File: src/rtl/led_matrix_face_player_if.sv
// Pin bundle between the end-of-game face player and the board top level:
// the two result triggers in, the matrix/buzzer drive and handshake out.
interface led_matrix_face_player_if #(
    parameter int ROWS = 8,
    parameter int COLS = 8
);
    logic            success;
    logic            fail;
    logic [ROWS-1:0] hang;
    logic [COLS-1:0] gre;
    logic            beep;
    logic            repeat_rst;
    logic            busy;

    modport master (
        output success, fail,
        input  hang, gre, beep, repeat_rst, busy
    );

    modport slave (
        input  success, fail,
        output hang, gre, beep, repeat_rst, busy
    );
endinterface

File: src/rtl/led_matrix_face_player.sv
// End-of-game player: scans a win/lose face onto a row-scanned LED matrix,
// beeps a mode-specific tone, then requests a game restart via repeat_rst.
module led_matrix_face_player #(
    parameter int                   ROWS           = 8,
    parameter int                   COLS           = 8,
    parameter logic [ROWS*COLS-1:0] WIN_PATTERN    = 64'h0066666600422418,
    parameter logic [ROWS*COLS-1:0] LOSE_PATTERN   = 64'h0066666600182442,
    parameter int                   SCAN_DIV       = 1,
    parameter int                   WIN_BEEP_DIV   = 10,
    parameter int                   LOSE_BEEP_DIV  = 23,
    parameter int                   HOLD_CYCLES    = 2500,
    parameter int                   ROW_ACTIVE_LOW = 1
) (
    input  logic                     clk,
    input  logic                     rst,
    led_matrix_face_player_if.slave  io
);

    typedef enum logic [1:0] {
        IDLE,
        SHOW_WIN,
        SHOW_LOSE,
        DONE
    } state_t;

    localparam int ROW_W    = (ROWS > 1) ? $clog2(ROWS) : 1;
    localparam int SCAN_W   = (SCAN_DIV > 1) ? $clog2(SCAN_DIV) : 1;
    localparam int BEEP_MAX = (WIN_BEEP_DIV > LOSE_BEEP_DIV) ? WIN_BEEP_DIV : LOSE_BEEP_DIV;
    localparam int BEEP_W   = (BEEP_MAX > 0) ? $clog2(BEEP_MAX + 1) : 1;
    localparam int HOLD_W   = (HOLD_CYCLES > 1) ? $clog2(HOLD_CYCLES) : 1;

    localparam logic [ROW_W-1:0]  ROW_LAST  = ROW_W'(ROWS - 1);
    localparam logic [SCAN_W-1:0] SCAN_LAST = SCAN_W'(SCAN_DIV - 1);
    localparam logic [HOLD_W-1:0] HOLD_LAST = HOLD_W'(HOLD_CYCLES - 1);
    localparam logic [BEEP_W-1:0] WIN_DIV   = BEEP_W'(WIN_BEEP_DIV);
    localparam logic [BEEP_W-1:0] LOSE_DIV  = BEEP_W'(LOSE_BEEP_DIV);
    localparam logic [ROWS-1:0]   ROW_ONE   = ROWS'(1);
    localparam logic [ROWS-1:0]   HANG_OFF  = (ROW_ACTIVE_LOW != 0) ? {ROWS{1'b1}} : '0;

    state_t             state_q, state_d;
    logic [ROW_W-1:0]   row_q, row_d;
    logic [SCAN_W-1:0]  scan_q, scan_d;
    logic [BEEP_W-1:0]  beep_cnt_q, beep_cnt_d;
    logic [HOLD_W-1:0]  hold_q, hold_d;
    logic [ROWS-1:0]    hang_q, hang_d;
    logic [COLS-1:0]    gre_q, gre_d;
    logic               beep_q, beep_d;
    logic               repeat_q, repeat_d;
    logic               lose;
    logic [BEEP_W-1:0]  div;

    // Row r lights physical line ROWS-1-r, so row 0 sits on the MSB of hang.
    function automatic logic [ROWS-1:0] row_drive(input logic [ROW_W-1:0] r);
        logic [ROWS-1:0] one_hot;
        one_hot = ROW_ONE << (ROWS - 1 - int'(r));
        return (ROW_ACTIVE_LOW != 0) ? ~one_hot : one_hot;
    endfunction

    function automatic logic [COLS-1:0] row_pixels(input logic lose_mode,
                                                   input logic [ROW_W-1:0] r);
        logic [ROWS*COLS-1:0] shifted;
        shifted = (lose_mode ? LOSE_PATTERN : WIN_PATTERN) >> ((ROWS - 1 - int'(r)) * COLS);
        return shifted[COLS-1:0];
    endfunction

    always_comb begin
        // NOTE: every signal written here gets a default first, so no path can infer a latch.
        state_d    = state_q;
        row_d      = row_q;
        scan_d     = scan_q;
        beep_cnt_d = beep_cnt_q;
        hold_d     = hold_q;
        hang_d     = HANG_OFF;
        gre_d      = '0;
        beep_d     = 1'b0;
        repeat_d   = 1'b0;
        lose       = (state_q == SHOW_LOSE);
        div        = lose ? LOSE_DIV : WIN_DIV;

        case (state_q)
            IDLE: begin
                row_d      = '0;
                scan_d     = '0;
                beep_cnt_d = '0;
                hold_d     = '0;
                if (io.success || io.fail) begin
                    state_d = io.success ? SHOW_WIN : SHOW_LOSE;
                    hang_d  = row_drive('0);
                    gre_d   = row_pixels(!io.success, '0);
                end
            end

            SHOW_WIN, SHOW_LOSE: begin
                if (hold_q == HOLD_LAST) begin
                    state_d    = DONE;
                    repeat_d   = 1'b1;
                    row_d      = '0;
                    scan_d     = '0;
                    beep_cnt_d = '0;
                    hold_d     = '0;
                end else begin
                    hold_d = hold_q + HOLD_W'(1);

                    if (scan_q == SCAN_LAST) begin
                        scan_d = '0;
                        row_d  = (row_q == ROW_LAST) ? '0 : row_q + ROW_W'(1);
                    end else begin
                        scan_d = scan_q + SCAN_W'(1);
                    end

                    if (beep_cnt_q == div) begin
                        beep_cnt_d = '0;
                        beep_d     = ~beep_q;
                    end else begin
                        beep_cnt_d = beep_cnt_q + BEEP_W'(1);
                        beep_d     = beep_q;
                    end

                    hang_d = row_drive(row_d);
                    gre_d  = row_pixels(lose, row_d);
                end
            end

            DONE: begin
                // Hold the restart request until the top level has released both triggers.
                repeat_d = 1'b1;
                if (!io.success && !io.fail) begin
                    state_d  = IDLE;
                    repeat_d = 1'b0;
                end
            end

            default: state_d = IDLE;
        endcase
    end

    always_ff @(posedge clk) begin
        // NOTE: sequential state uses non-blocking assignments so every register samples pre-edge values.
        if (rst) begin
            state_q    <= IDLE;
            row_q      <= '0;
            scan_q     <= '0;
            beep_cnt_q <= '0;
            hold_q     <= '0;
            hang_q     <= HANG_OFF;
            gre_q      <= '0;
            beep_q     <= 1'b0;
            repeat_q   <= 1'b0;
        end else begin
            state_q    <= state_d;
            row_q      <= row_d;
            scan_q     <= scan_d;
            beep_cnt_q <= beep_cnt_d;
            hold_q     <= hold_d;
            hang_q     <= hang_d;
            gre_q      <= gre_d;
            beep_q     <= beep_d;
            repeat_q   <= repeat_d;
        end
    end

    assign io.hang       = hang_q;
    assign io.gre        = gre_q;
    assign io.beep       = beep_q;
    assign io.repeat_rst = repeat_q;
    assign io.busy       = (state_q != IDLE);

    // Exactly one row lit while a face is showing; restart request only from DONE.
    assert property (@(posedge clk) disable iff (rst)
        (state_q == SHOW_WIN || state_q == SHOW_LOSE)
            |-> $onehot((ROW_ACTIVE_LOW != 0) ? ~hang_q : hang_q));

    assert property (@(posedge clk) disable iff (rst)
        repeat_q |-> (state_q == DONE));

endmodule

File: src/flat_wrapper.sv
// flat-port wrapper written by rule: the top's interface ports become plain ports
module led_matrix_face_player_flat 
#(
    parameter int                   ROWS           = 8,
    parameter int                   COLS           = 8,
    parameter logic [ROWS*COLS-1:0] WIN_PATTERN    = 64'h0066666600422418,
    parameter logic [ROWS*COLS-1:0] LOSE_PATTERN   = 64'h0066666600182442,
    parameter int                   SCAN_DIV       = 1,
    parameter int                   WIN_BEEP_DIV   = 10,
    parameter int                   LOSE_BEEP_DIV  = 23,
    parameter int                   HOLD_CYCLES    = 2500,
    parameter int                   ROW_ACTIVE_LOW = 1
)
  (clk, rst, io_success, io_fail, io_hang, io_gre, io_beep, io_repeat_rst, io_busy);
  led_matrix_face_player_if #(.ROWS(ROWS), .COLS(COLS)) io_i ();
  input  logic clk;
  input  logic rst;
  input wire logic [$bits(io_i.success)-1:0] io_success;
  input wire logic [$bits(io_i.fail)-1:0] io_fail;
  output wire logic [$bits(io_i.hang)-1:0] io_hang;
  output wire logic [$bits(io_i.gre)-1:0] io_gre;
  output wire logic [$bits(io_i.beep)-1:0] io_beep;
  output wire logic [$bits(io_i.repeat_rst)-1:0] io_repeat_rst;
  output wire logic [$bits(io_i.busy)-1:0] io_busy;
  assign io_i.success = io_success;
  assign io_i.fail = io_fail;
  assign io_hang = io_i.hang;
  assign io_gre = io_i.gre;
  assign io_beep = io_i.beep;
  assign io_repeat_rst = io_i.repeat_rst;
  assign io_busy = io_i.busy;
  led_matrix_face_player #(.ROWS(ROWS), .COLS(COLS), .WIN_PATTERN(WIN_PATTERN), .LOSE_PATTERN(LOSE_PATTERN), .SCAN_DIV(SCAN_DIV), .WIN_BEEP_DIV(WIN_BEEP_DIV), .LOSE_BEEP_DIV(LOSE_BEEP_DIV), .HOLD_CYCLES(HOLD_CYCLES), .ROW_ACTIVE_LOW(ROW_ACTIVE_LOW)) u_core (.clk(clk), .rst(rst), .io(io_i));
endmodule
File: config.mk
export PLATFORM = ihp-sg13g2
export DESIGN_NAME = led_matrix_face_player_flat
export DESIGN_NICKNAME = d
export VERILOG_FILES = /design/src/rtl/led_matrix_face_player_if.sv /design/src/rtl/led_matrix_face_player.sv /design/src/flat_wrapper.sv
export SDC_FILE = /design/constraint.sdc
export NUM_CORES = 1
export LEC_CHECK = 0
export ABC_AREA = 0
export BUFFER_PORTS_ARGS = -buffer_cell sg13g2_buf_4
export CAP_MARGIN = 0
export CORE_MARGIN = 20
export CORE_UTILIZATION = 35
export CTS_CLUSTER_SIZE = 8
export DETAILED_ROUTE_END_ITERATION = 8
export PLACE_DENSITY = 0.5
export SLEW_MARGIN = 25
export SYNTH_ARGS = -nofsm -noshare
export SYNTH_HDL_FRONTEND = slang
export SYNTH_SLANG_ARGS = --single-unit
File: constraint.sdc
create_clock -name clk -period 2.5 [get_ports clk]
set_clock_uncertainty 0.2 [all_clocks]
set_input_delay 0.125 -clock clk [delete_from_list [all_inputs] [get_ports clk]]
set_output_delay 0.125 -clock clk [all_outputs]
set_load 0.005 [all_outputs]
Word level (Yosys, flattened, before mapping):

Index checks and enable logic that the tools add are counted.

* input bits: 4
* register bits after elaboration: 41
* output and inout bits: 19

* equal/unequal tests: 9
* bitwise gates (word level): 3
* shift operators: 2
* add/sub/neg operators: 5
* reductions and logical operators: 10
* multiplexer cells: 30

Operator list (count)
* 64-bit by 32-bit right shift with 8-bit output: 1
* 8-bit 2-to-1 mux: 4
* 8-bit one-hot mux with 2 select lines: 2
* 1-bit by 32-bit << shifter with 8-bit output (first input constant): 1
* 12-bit one-hot mux with 2 select lines: 1
* 23-bit 2-to-1 mux: 1
* 3-bit 2-to-1 mux: 5
* 5-bit 2-to-1 mux: 3
* 12-bit by 1-bit adder with 12-bit output (second input constant): 1
* 12-bit == test (second input constant): 1
* 12-bit 2-to-1 mux: 1
* 5-bit one-hot mux with 2 select lines: 1
* 2-bit 2-to-1 mux: 4
* 8-bit inverter: 1
* 2-bit by 1-bit != test with 1-bit output (second input constant): 3
* 2-bit one-hot mux with 3 select lines: 1
* 3-bit one-hot mux with 2 select lines: 1
* 5-bit by 1-bit adder with 5-bit output (second input constant): 1
* 5-bit == test: 1
* 2-bit == test (second input constant): 2
* 1-bit 2-to-1 mux: 4
* 1-bit one-hot mux with 2 select lines: 2
* 2-bit nonzero test: 2
* 3-bit by 3-bit subtractor with 4-bit output (first input constant): 1
* 12 further kinds: 14

Logic depth before layout (Yosys ltp):

Gate-level depths: netlist of run 1.

* depth in word-level cells: 10
* mapped depth: 7

Least setup slack after synthesis of run 1:

No wires, ideal clock.

* kind: register -> register
* from: register u_core.hold_q[3]
* to: register u_core.hold_q[8]
* stages on the path, launching flop included: 5
* setup slack: 1179 ps
* arrival: 990 ps
* buffers on the path: 0
* required time: 2169 ps
* library setup time: 131 ps
* path through: dfrbpq_1 nor4_2 nand4_1 o21ai_1 o21ai_1

* cells in the longest elaborated chain, start to end: 3

RTL lines
* from (decl): RTL line led_matrix_face_player.sv:44 `logic [HOLD_W-1:0] hold_q, hold_d;`
* from (signal assigned): RTL line led_matrix_face_player.sv:154 `hold_q <= hold_d;`
* 12-bit by 1-bit adder with 12-bit output / 12-bit == test (equally long branches): RTL line led_matrix_face_player.sv:102, led_matrix_face_player.sv:94
* 12-bit 2-to-1 mux *: RTL line led_matrix_face_player.sv:94 `if (hold_q == HOLD_LAST) begin`
* 12-bit one-hot mux with 2 select lines *: RTL line led_matrix_face_player.sv:80 `case (state_q)`

Every way passes the cells marked *; elsewhere a longest branch is shown, timed or not.
A chain may end at the register's enable or synchronous reset.

Worst setup path in the final report of run 1:

* from: register u_core.state_q[0]
* to: register u_core.beep_cnt_q[4]

* cells in the longest elaborated chain, start to end: 6

RTL lines
* from (decl): RTL line led_matrix_face_player.sv:40 `state_t state_q, state_d;`
* from (signal assigned): RTL line led_matrix_face_player.sv:150 `state_q <= state_d;`
* 2-bit == test: RTL line led_matrix_face_player.sv:77, led_matrix_face_player.sv:80
* 5-bit 2-to-1 mux: RTL line led_matrix_face_player.sv:78 `div = lose ? LOSE_DIV : WIN_DIV;`
* 5-bit == test: RTL line led_matrix_face_player.sv:111 `if (beep_cnt_q == div) begin`
* 5-bit 2-to-1 mux: RTL line led_matrix_face_player.sv:111
* 5-bit 2-to-1 mux: RTL line led_matrix_face_player.sv:94
* 5-bit one-hot mux with 2 select lines: RTL line led_matrix_face_player.sv:80
* to (signal assigned): RTL line led_matrix_face_player.sv:153 `beep_cnt_q <= beep_cnt_d;`
* to (decl): RTL line led_matrix_face_player.sv:43 `logic [BEEP_W-1:0] beep_cnt_q, beep_cnt_d;`

Parallel ways exist; a longest one is shown, timed or not.

==> impl_metrics.json, run 1 <==
{
  "vias_per_cell": 5.52,
  "ir_drop_uv": 1570,
  "antenna_found_initial": 0,
  "drive_gt1_frac": 0.128,
  "max_slew_margin": 0.826,
  "ys_seq_area_frac": 0.526,
  "die_area_um2": 18600,
  "fp-row-count": 24,
  "cts_root_buffer": "buf_4",
  "yosys.area_share.simple": 0.279,
  "n_antenna_cell": 0,
  "core-area_um2": 8710,
  "rsz0062_at_grt": "no",
  "yosys.area.top_type_share": 0.526,
  "grt_pass1_vias": 1491,
  "critical_path.cell_chain": "buf_1 -> and2_1 -> or3_1 -> a21oi_1 -> buf_1 -> nand4_1 -> nand3_1",
  "synth_top_flop_cell": "dfrbpq_1",
  "synth_comb_area_leader": "simple AND/OR/NAND/NOR gates",
  "clk_transition_reported_paths_ns": 0.04,
  "syn2layout_area_growth_pct": 22.1,
  "cts.sinks": 35,
  "endpoint_kind": "flop",
  "criticalPathCategory": "reg2reg",
  "hp-start": "u_core.row_q[2]",
  "busiest_layer": "Metal2",
  "grtUsagemetal3": 0.0767,
  "hold_class": "reg2reg",
  "die_y_um": 137,
  "synth_area_per_cell_um2": 16.4,
  "p_per_area_nw_per_um2": 293,
  "p_leak_uw": 0.307,
  "netlist_instances": 199,
  "clock_latency_ns": 0.23,
  "crit_path_frequent_cell": "buf_1",
  "hold_viol_final": 0,
  "synthDistinctLibCells": 30,
  "fin_setup_tns_ns": 0,
  "critPathArrivalTime_ns": 1.61,
  "track_usage": 0.0455,
  "dr.pass1.iters": 4,
  "wire_per_inst_um": 20.7,
  "cp.required_ns": 2.41,
  "final_util": 0.458,
  "maxCapViolCount": 0,
  "numPortBuffers": 20,
  "initial_core_util": 0.375,
  "first_iter_violations": 53,
  "period_minus_slack_ns": 1.71,
  "taps": 0,
  "finalWorstSetupSlack_ns": 0.794,
  "yosysTopAreaCell": "dfrbpq_1",
  "rrSetupSlack_ns": 0.79,
  "reg2reg_depth": 7,
  "cpMaxStageDelayCell": "a21oi_1",
  "place_hpwl_mm": 4.13,
  "cts_tree": "built",
  "grt-ovfl-total": 0,
  "r2r-start": "u_core.state_q[0]",
  "drv_fanout": 0,
  "worstMarginPinSlew_ns": 0.437,
  "timing.rr.end": "u_core.beep_cnt_q[4]",
  "slowest_delay_ns": 0.25,
  "h-tree-depth": 3,
  "syn-cell-area_um2": 3260,
  "critPathMaxFanout": 8,
  "setup_viol": 0,
  "fin_crit_sh": 0.683,
  "synth.ff_latch_count": 35,
  "cts_setup_buffers": 0,
  "critPathLaunchType": "flop",
  "place_ws_ns": 0.816,
  "yosys-top-cells-area": "dfrbpq_1 53%, nor2_1 5.6%, nand3_1 4.7%, nand4_1 3.7%, xnor2_1 3.1%",
  "pin_count": 23,
  "ctsResizeCount": 0,
  "synthMuxAreaShare": 0.00612,
  "drc": 0,
  "die_x_um": 137,
  "ant_nets": 0,
  "synth_compound_area_frac": 0.0745,
  "slew_violations": 0,
  "synth_xor_xnor_area_share": 0.0623,
  "gp_congestion": 0.466,
  "nets": 267,
  "routed_wl_mm": 5.51,
  "status": "completed",
  "grt_use_metal4": 0,
  "use_metal2": 0.109,
  "grt_start_max_net_pins": 9,
  "clk_path_buf_depth": 2,
  "grt_pass1_wl_mm": 9.05,
  "whs_path_depth": 2,
  "min_to": "u_core.row_q[2]",
  "vias": 1469,
  "ys.warnings.count": 1,
  "cts_made_buffers": 9,
  "timing.fmax_mhz": 586
}
metrics by stage:
| stage | instance area, um^2 | instances | power (uW) | hold WS, ns |
|---|---|---|---|---|
| 2_1_floorplan | 3520 | 234 | 856 | 0.0418 |
| 3_5_place_dp | 3760 | 248 | 894 | 0.0861 |
| 6_report | 3980 | 266 | 1170 | 0.116 |
| 4_1_cts | 3980 | 266 | 1180 | 0.119 |
| 5_1_grt | 3980 | 266 | 1210 | 0.147 |
| 3_3_place_gp | 3760 | 248 | 895 | 0.0921 |
layout make-up:
| class | instances | area, um^2 |
|---|---|---|
| timing repair buffer | 31 | 406 |
| fill | 552 | 4720 |
| clock buffer | 9 | 131 |
| tie | 37 | 269 |
| sequential | 35 | 1710 |
| multi-input combinational | 138 | 1380 |
| inverter | 11 | 61.7 |
| clock inverter | 5 | 27.2 |
synthesized netlist by cell type (2+ instances only):
cell type,count
a21o_1,3
a21oi_1,9
a221oi_1,2
a22oi_1,2
and2_1,4
and3_1,2
buf_1,12
dfrbpq_1,35
inv_1,10
nand2_1,10
nand2b_1,8
nand3_1,17
nand3b_1,2
nand4_1,11
nor2_1,25
nor2b_1,4
nor3_1,9
nor4_1,2
nor4_2,2
o21ai_1,8
xnor2_1,7
xor2_1,7
worst max-delay path, delay by kind of cell, from the launching register on:
kind / cells / cell delay [ns]
buffers and inverters: 2 / 0.37
DFF: 1 / 0.23
AOI/OAI and AO/OA: 1 / 0.25
and+or+nand+nor: 4 / 0.53
flip-flops by register name, summed over array words and instances (netlist names):
register,count
u_core.io.hang,8
u_core.beep_cnt_q,5
u_core.state_q,2
u_core.io.gre,3
u_core.io.repeat_rst,1
u_core.row_q,3
u_core.io.beep,1
u_core.hold_q,12
worst max path at each step:
stage,from,endpoint,slack [ns]
6_report,u_core.state_q[0],u_core.beep_cnt_q[4],0.79
5_1_grt,u_core.state_q[0],u_core.beep_cnt_q[3],0.67
4_1_cts,u_core.state_q[0],u_core.beep_cnt_q[4],0.80
3_5_place_dp,u_core.state_q[0],u_core.beep_cnt_q[4],0.82
3_3_place_gp,u_core.state_q[0],u_core.io.gre[4],0.86
2_1_floorplan,u_core.hold_q[3],u_core.hold_q[8],1.18
kinds of logic (layout without fill, tap and decap cells):
| logic type | Yosys count | after routing |
|---|---|---|
| xor gates and xnor gates | 14 | 14 |
| AOI/OAI and AO/OA | 24 | 24 |
| muxes | 1 | 1 |
| and+or+nand+nor | 99 | 99 |
| other | 2 | 37 |
| DFF | 35 | 35 |
| buffers and inverters | 24 | 56 |
report_power, final:
part,switching (uW),internal [uW]
logic,57.9,47.8
registers,15.4,768
clock network,139,138
layout by cell type (no fill, tap or decap), types with 2 or more instances in the layout:
cell | Yosys | layout
nor4_2 | 2 | 2
and3_1 | 2 | 2
a21oi_1 | 9 | 9
dfrbpq_1 | 35 | 35
inv_1 | 10 | 15
nor2_1 | 25 | 25
nand2b_1 | 8 | 8
tiehi | 1 | 35
nand2_1 | 10 | 10
nor4_1 | 2 | 2
buf_1 | 12 | 7
and2_1 | 4 | 4
nand3_1 | 17 | 17
a22oi_1 | 2 | 2
nand4_1 | 11 | 11
buf_4 | 0 | 29
tielo | 1 | 2
o21ai_1 | 8 | 8
xnor2_1 | 7 | 7
a21o_1 | 3 | 3
nor3_1 | 9 | 9
dlygate4sd3_1 | 0 | 4
a221oi_1 | 2 | 2
nor2b_1 | 4 | 4
nand3b_1 | 2 | 2
xor2_1 | 7 | 7
metal layers:
metal,vias up,routed length [um]
Metal4,0,87
Metal5,-,0
Metal3,15,2550
Metal1,804,-
Metal2,650,2870
timing repair:
item                                    4_1_cts  5_1_grt
hold endpoints to repair                      5        0
hold buffers                                  4        0
endpoints found under the setup margin        0        0
No activity file was read; power rests on OpenSTA's default activity.
==> run 2, diff against run 1 <==
==> constraint.sdc (replaced) <==
create_clock -name clk -period 1.7 [get_ports clk]
set_clock_uncertainty 0.2 [all_clocks]
set_input_delay 0.085 -clock clk [delete_from_list [all_inputs] [get_ports clk]]
set_output_delay 0.085 -clock clk [all_outputs]
set_load 0.005 [all_outputs]
==> impl_metrics.json, run 2 (synthesis results as in run 1) <==
{
  "status": "completed",
  "drv_fanout": 0,
  "cts_tree": "built",
  "drive_gt1_frac": 0.133,
  "fin_crit_sh": 0.878,
  "grt_start_max_net_pins": 9,
  "critPathArrivalTime_ns": 1.39,
  "wire_per_inst_um": 20.2,
  "hold_class": "reg2reg",
  "taps": 0,
  "rsz0062_at_grt": "no",
  "criticalPathCategory": "reg2reg",
  "hold_viol_final": 0,
  "final_util": 0.462,
  "worstMarginPinSlew_ns": 0.333,
  "pin_count": 23,
  "crit_path_frequent_cell": "nand4_1",
  "slowest_delay_ns": 0.22,
  "critical_path.cell_chain": "nand4_1 -> nor4_2 -> a21oi_1 -> buf_2 -> buf_1 -> nand4_1 -> nand3_1",
  "ir_drop_uv": 3000,
  "clkPwrFrac": 0.231,
  "clock_latency_ns": 0.22,
  "largest_register_ffs": 12,
  "setup_viol": 0,
  "track_usage": 0.0455,
  "internal_power_uw": 1410,
  "p_switching_uw": 300,
  "drc": 0,
  "vias_per_cell": 5.42,
  "place_hpwl_mm": 4.23,
  "worst_hold_slack_ns": 0.101,
  "ant_nets": 0,
  "regMostFlops": "u_core.hold_q",
  "dp_cells": 252,
  "p_per_area_nw_per_um2": 424,
  "dr.pass1.iters": 4,
  "first_iter_violations": 83,
  "fin_setup_tns_ns": 0,
  "layout.cells.non_filler": 270,
  "syn2layout_area_growth_pct": 23.4,
  "numPortBuffers": 20,
  "maxCapViolCount": 0,
  "switching_share": 0.176,
  "initial_core_util": 0.375,
  "die_x_um": 137,
  "clk_path_buf_depth": 2,
  "die_y_um": 137,
  "critPathMaxFanout": 7,
  "seqPwrFrac": 0.674,
  "vias": 1464,
  "cp.required_ns": 1.60,
  "postPlaceCellArea_um2": 3790,
  "endpoint_kind": "flop",
  "clk_transition_reported_paths_ns": 0.04,
  "fp-row-count": 24,
  "cts_root_buffer": "buf_4",
  "gp_congestion": 0.467,
  "cpMaxStageDelayCell": "dfrbpq_1",
  "core-area_um2": 8710,
  "grt-ovfl-total": 0,
  "nets": 271,
  "combPwrFrac": 0.095,
  "n_antenna_cell": 0,
  "cts_made_buffers": 9,
  "max_slew_margin": 0.867,
  "critPathLaunchType": "flop",
  "antenna_found_initial": 0,
  "p_leak_uw": 0.304,
  "timing.fmax_mhz": 670,
  "h-tree-depth": 3,
  "die_area_um2": 18600,
  "slew_violations": 0,
  "period_minus_slack_ns": 1.49,
  "cts.sinks": 35,
  "fin_area_um2": 4030,
  "routed_wl_mm": 5.45,
  "grt_pass1_vias": 1508,
  "final_cell_mix": "35 x dfrbpq_1, 35 x tiehi, 29 x buf_4, 25 x nor2_1, 17 x nand3_1",
  "grt_pass1_wl_mm": 9.02
}
## run 2: worst max-delay path: cells and delay by family (launching register included)
kind | cells | cell delay, ns
DFF | 1 | 0.22
and+or+nand+nor | 4 | 0.54
buffers and inverters | 2 | 0.28
AOI/OAI and AO/OA | 1 | 0.13
## run 2: cell type report
cell class                 count  area [um^2]
clock buffer                   9          131
clock inverter                 5         27.2
fill                         548         4680
inverter                      11         61.7
multi-input combinational    138         1390
sequential                    35         1710
tie                           37          269
timing repair buffer          35          437
## run 2: metrics by stage
step	setup WS [ns]	total power, uW
finish	0.207	1710
CTS	0.0593	1720
global route	0.0153	1780
floorplan	0.379	1260
detailed placement	0.0730	1320
global placement	0.109	1320
## run 2: final timing paths
check / cells after the start / startpoint / endpoint / slack, ns
hold reg to reg: 1 / u_core.row_q[2] / u_core.io.hang[0] / 0.10
setup reg to reg: 7 / u_core.hold_q[6] / u_core.beep_cnt_q[3] / 0.21
hold / removal: 1 / u_core.row_q[2] / u_core.io.hang[0] / 0.10
setup / recovery: 7 / u_core.hold_q[6] / u_core.beep_cnt_q[3] / 0.21
## run 2: timing repair
| item | CTS | global route |
|---|---|---|
| setup endpoints to repair | 0 | 2 |
| setup buffers | 0 | 0 |
| endpoints found under the hold margin | 9 | 0 |
| hold buffers | 4 | 0 |
| gates resized for setup | 0 | 1 |
## run 2: per-layer routing
layer	vias up	track usage	wire, um
Metal3	18	0.0697	2420
Metal5	-	0	0
Metal1	809	-	-
Metal2	637	0.118	2910
Metal4	0	0	120
## run 2: power groups by stage
stage	sequential (uW)	combinational, uW	clock, uW
3_5_place_dp	1160	158	0
3_3_place_gp	1160	158	0
5_1_grt	1150	185	447
6_report	1150	161	394
2_1_floorplan	1160	103	0
4_1_cts	1150	164	410
==> run 3, diff against run 2 <==
--- a/config.mk
+++ b/config.mk
@@ -12,7 +12,7 @@
 export CORE_UTILIZATION = 35
 export CTS_CLUSTER_SIZE = 8
 export DETAILED_ROUTE_END_ITERATION = 8
-export PLACE_DENSITY = 0.5
+export PLACE_DENSITY = 0.55
 export SLEW_MARGIN = 25
 export SYNTH_ARGS = -nofsm -noshare
 export SYNTH_HDL_FRONTEND = slang
==> impl_metrics.json, run 3 (synthesis results as in run 1) <==
{
  "r2r-start": "u_core.hold_q[0]",
  "final_cell_mix": "35 x dfrbpq_1, 35 x tiehi, 29 x buf_4, 25 x nor2_1, 17 x nand3_1",
  "grt-ovfl-total": 0,
  "routed_wl_mm": 5.28,
  "hold_viol_final": 0,
  "hold_class": "reg2reg",
  "maxCapViolCount": 0,
  "antenna_found_initial": 0,
  "largest_register_ffs": 12,
  "endpoint_kind": "flop",
  "die_area_um2": 18600,
  "numPortBuffers": 20,
  "wl_metal3_mm": 2.32,
  "worstMarginPinSlew_ns": 0.298,
  "n_antenna_cell": 0,
  "multi_input_area_um2": 1380,
  "critPathLaunchType": "flop",
  "grt_pass1_vias": 1517,
  "cp-endpoint": "u_core.beep_cnt_q[1]",
  "ctsResizeCount": 0,
  "nets": 272,
  "initial_core_util": 0.375,
  "gp_congestion": 0.458,
  "clk_transition_reported_paths_ns": 0.04,
  "period_minus_slack_ns": 1.49,
  "cts_tree": "built",
  "cts.sinks": 35,
  "wire_per_inst_um": 19.5,
  "slew_violations": 0,
  "wl_metal2_mm": 2.95,
  "dr.pass1.iters": 4,
  "h-tree-depth": 3,
  "timing.rr.end": "u_core.beep_cnt_q[1]",
  "grt_pass1_wl_mm": 8.82,
  "crit_start": "u_core.hold_q[0]",
  "ant_nets": 0,
  "rsz0062_at_grt": "no",
  "cpMaxStageDelayCell": "nor4_1",
  "wl_metal4_um": 10,
  "cts_setup_buffers": 0,
  "max_slew_margin": 0.881,
  "vias_per_cell": 5.20,
  "drc": 0,
  "num-fill-cells": 551,
  "cts_hold_buf": 4,
  "reg2reg_depth": 6,
  "die_y_um": 137,
  "slowest_delay_ns": 0.27,
  "critPathMaxFanout": 8,
  "track_usage": 0.0444,
  "critPathArrivalTime_ns": 1.40,
  "syn2layout_area_growth_pct": 23.2,
  "p_per_area_nw_per_um2": 426,
  "taps": 0,
  "place_hpwl_mm": 4.04,
  "cts_root_buffer": "buf_4",
  "p_leak_uw": 0.303,
  "first_iter_violations": 61,
  "clock_latency_ns": 0.23,
  "die_x_um": 137,
  "status": "completed",
  "grt_start_max_net_pins": 9,
  "criticalPathCategory": "reg2reg",
  "setup_viol": 0,
  "clk_path_buf_depth": 2,
  "fin_setup_tns_ns": 0,
  "fp-row-count": 24,
  "power_uw": 1710,
  "hp-start": "u_core.row_q[2]",
  "cp.required_ns": 1.61,
  "cts_made_buffers": 9,
  "drive_gt1_frac": 0.125,
  "fin_crit_sh": 0.876,
  "timing.fmax_mhz": 672,
  "rrSetupSlack_ns": 0.21,
  "vias": 1408,
  "ir_drop_uv": 5390,
  "seq_area_um2": 1710,
  "critical_path.cell_chain": "nand4_1 -> nor4_1 -> a21oi_1 -> buf_1 -> a22oi_1 -> nand2_1",
  "pin_count": 23,
  "core-area_um2": 8710,
  "regMostFlops": "u_core.hold_q",
  "drv_fanout": 0
}
-- run 3: changes by cell type in the layout (fill, tap and decap cells not counted) --
| cell | delta |
|---|---|
| buf_2 | -1 |
| nor4_2 | -1 |
| buf_1 | +2 |
| nor4_1 | +1 |
-- run 3: stage by stage --
step                      hold WS, ns  cells  worst slack, ns  utilization  instance area (um^2)
after global placement         0.0426    253            0.219        0.436                  3800
after CTS                       0.125    271            0.180        0.462                  4020
after global routing            0.152    271           0.0123        0.462                  4020
after detailed placement       0.0452    253            0.200        0.436                  3800
after floorplan               0.00175    234            0.379            -                  3520
final                           0.121    271            0.211        0.462                  4020
-- run 3: final cells by class --
| type | count | area share |
|---|---|---|
| clock buffers | 9 | 0.0325 |
| clock inverters | 5 | 0.00677 |
| inverters | 11 | 0.0153 |
| multi-input cells | 138 | 0.342 |
| flip-flops and latches | 35 | 0.426 |
| tie cells | 37 | 0.0668 |
| repair buffers | 36 | 0.110 |
-- run 3: critical path: cells and delay by family (launching register included) --
kind | cells | cell delay [ns]
and+or+nand+nor | 3 | 0.48
buffers and inverters | 1 | 0.17
DFF | 1 | 0.23
AOI/OAI and AO/OA | 2 | 0.28
-- run 3: worst min-delay path by stage --
stage | end | cells after the start
floorplan | u_core.state_q[1] | 2
global placement | u_core.beep_cnt_q[0] | 2
detailed placement | u_core.beep_cnt_q[0] | 2
CTS | u_core.row_q[2] | 2
global route | u_core.row_q[2] | 2
finish | u_core.row_q[2] | 2
-- run 3: where the power goes --
part           total [uW]  switching [uW]  internal (uW)
Combinational         162            87.8           74.0
Sequential           1150            21.2           1130
Clock                 399             196            202
-- run 3: routing by layer --
| metal | part of all wire | GRT usage |
|---|---|---|
| Metal2 | 0.56 | 0.112 |
| Metal3 | 0.44 | 0.0705 |
| Metal4 | 0.0019 | 0 |
| Metal5 | 0 | 0 |
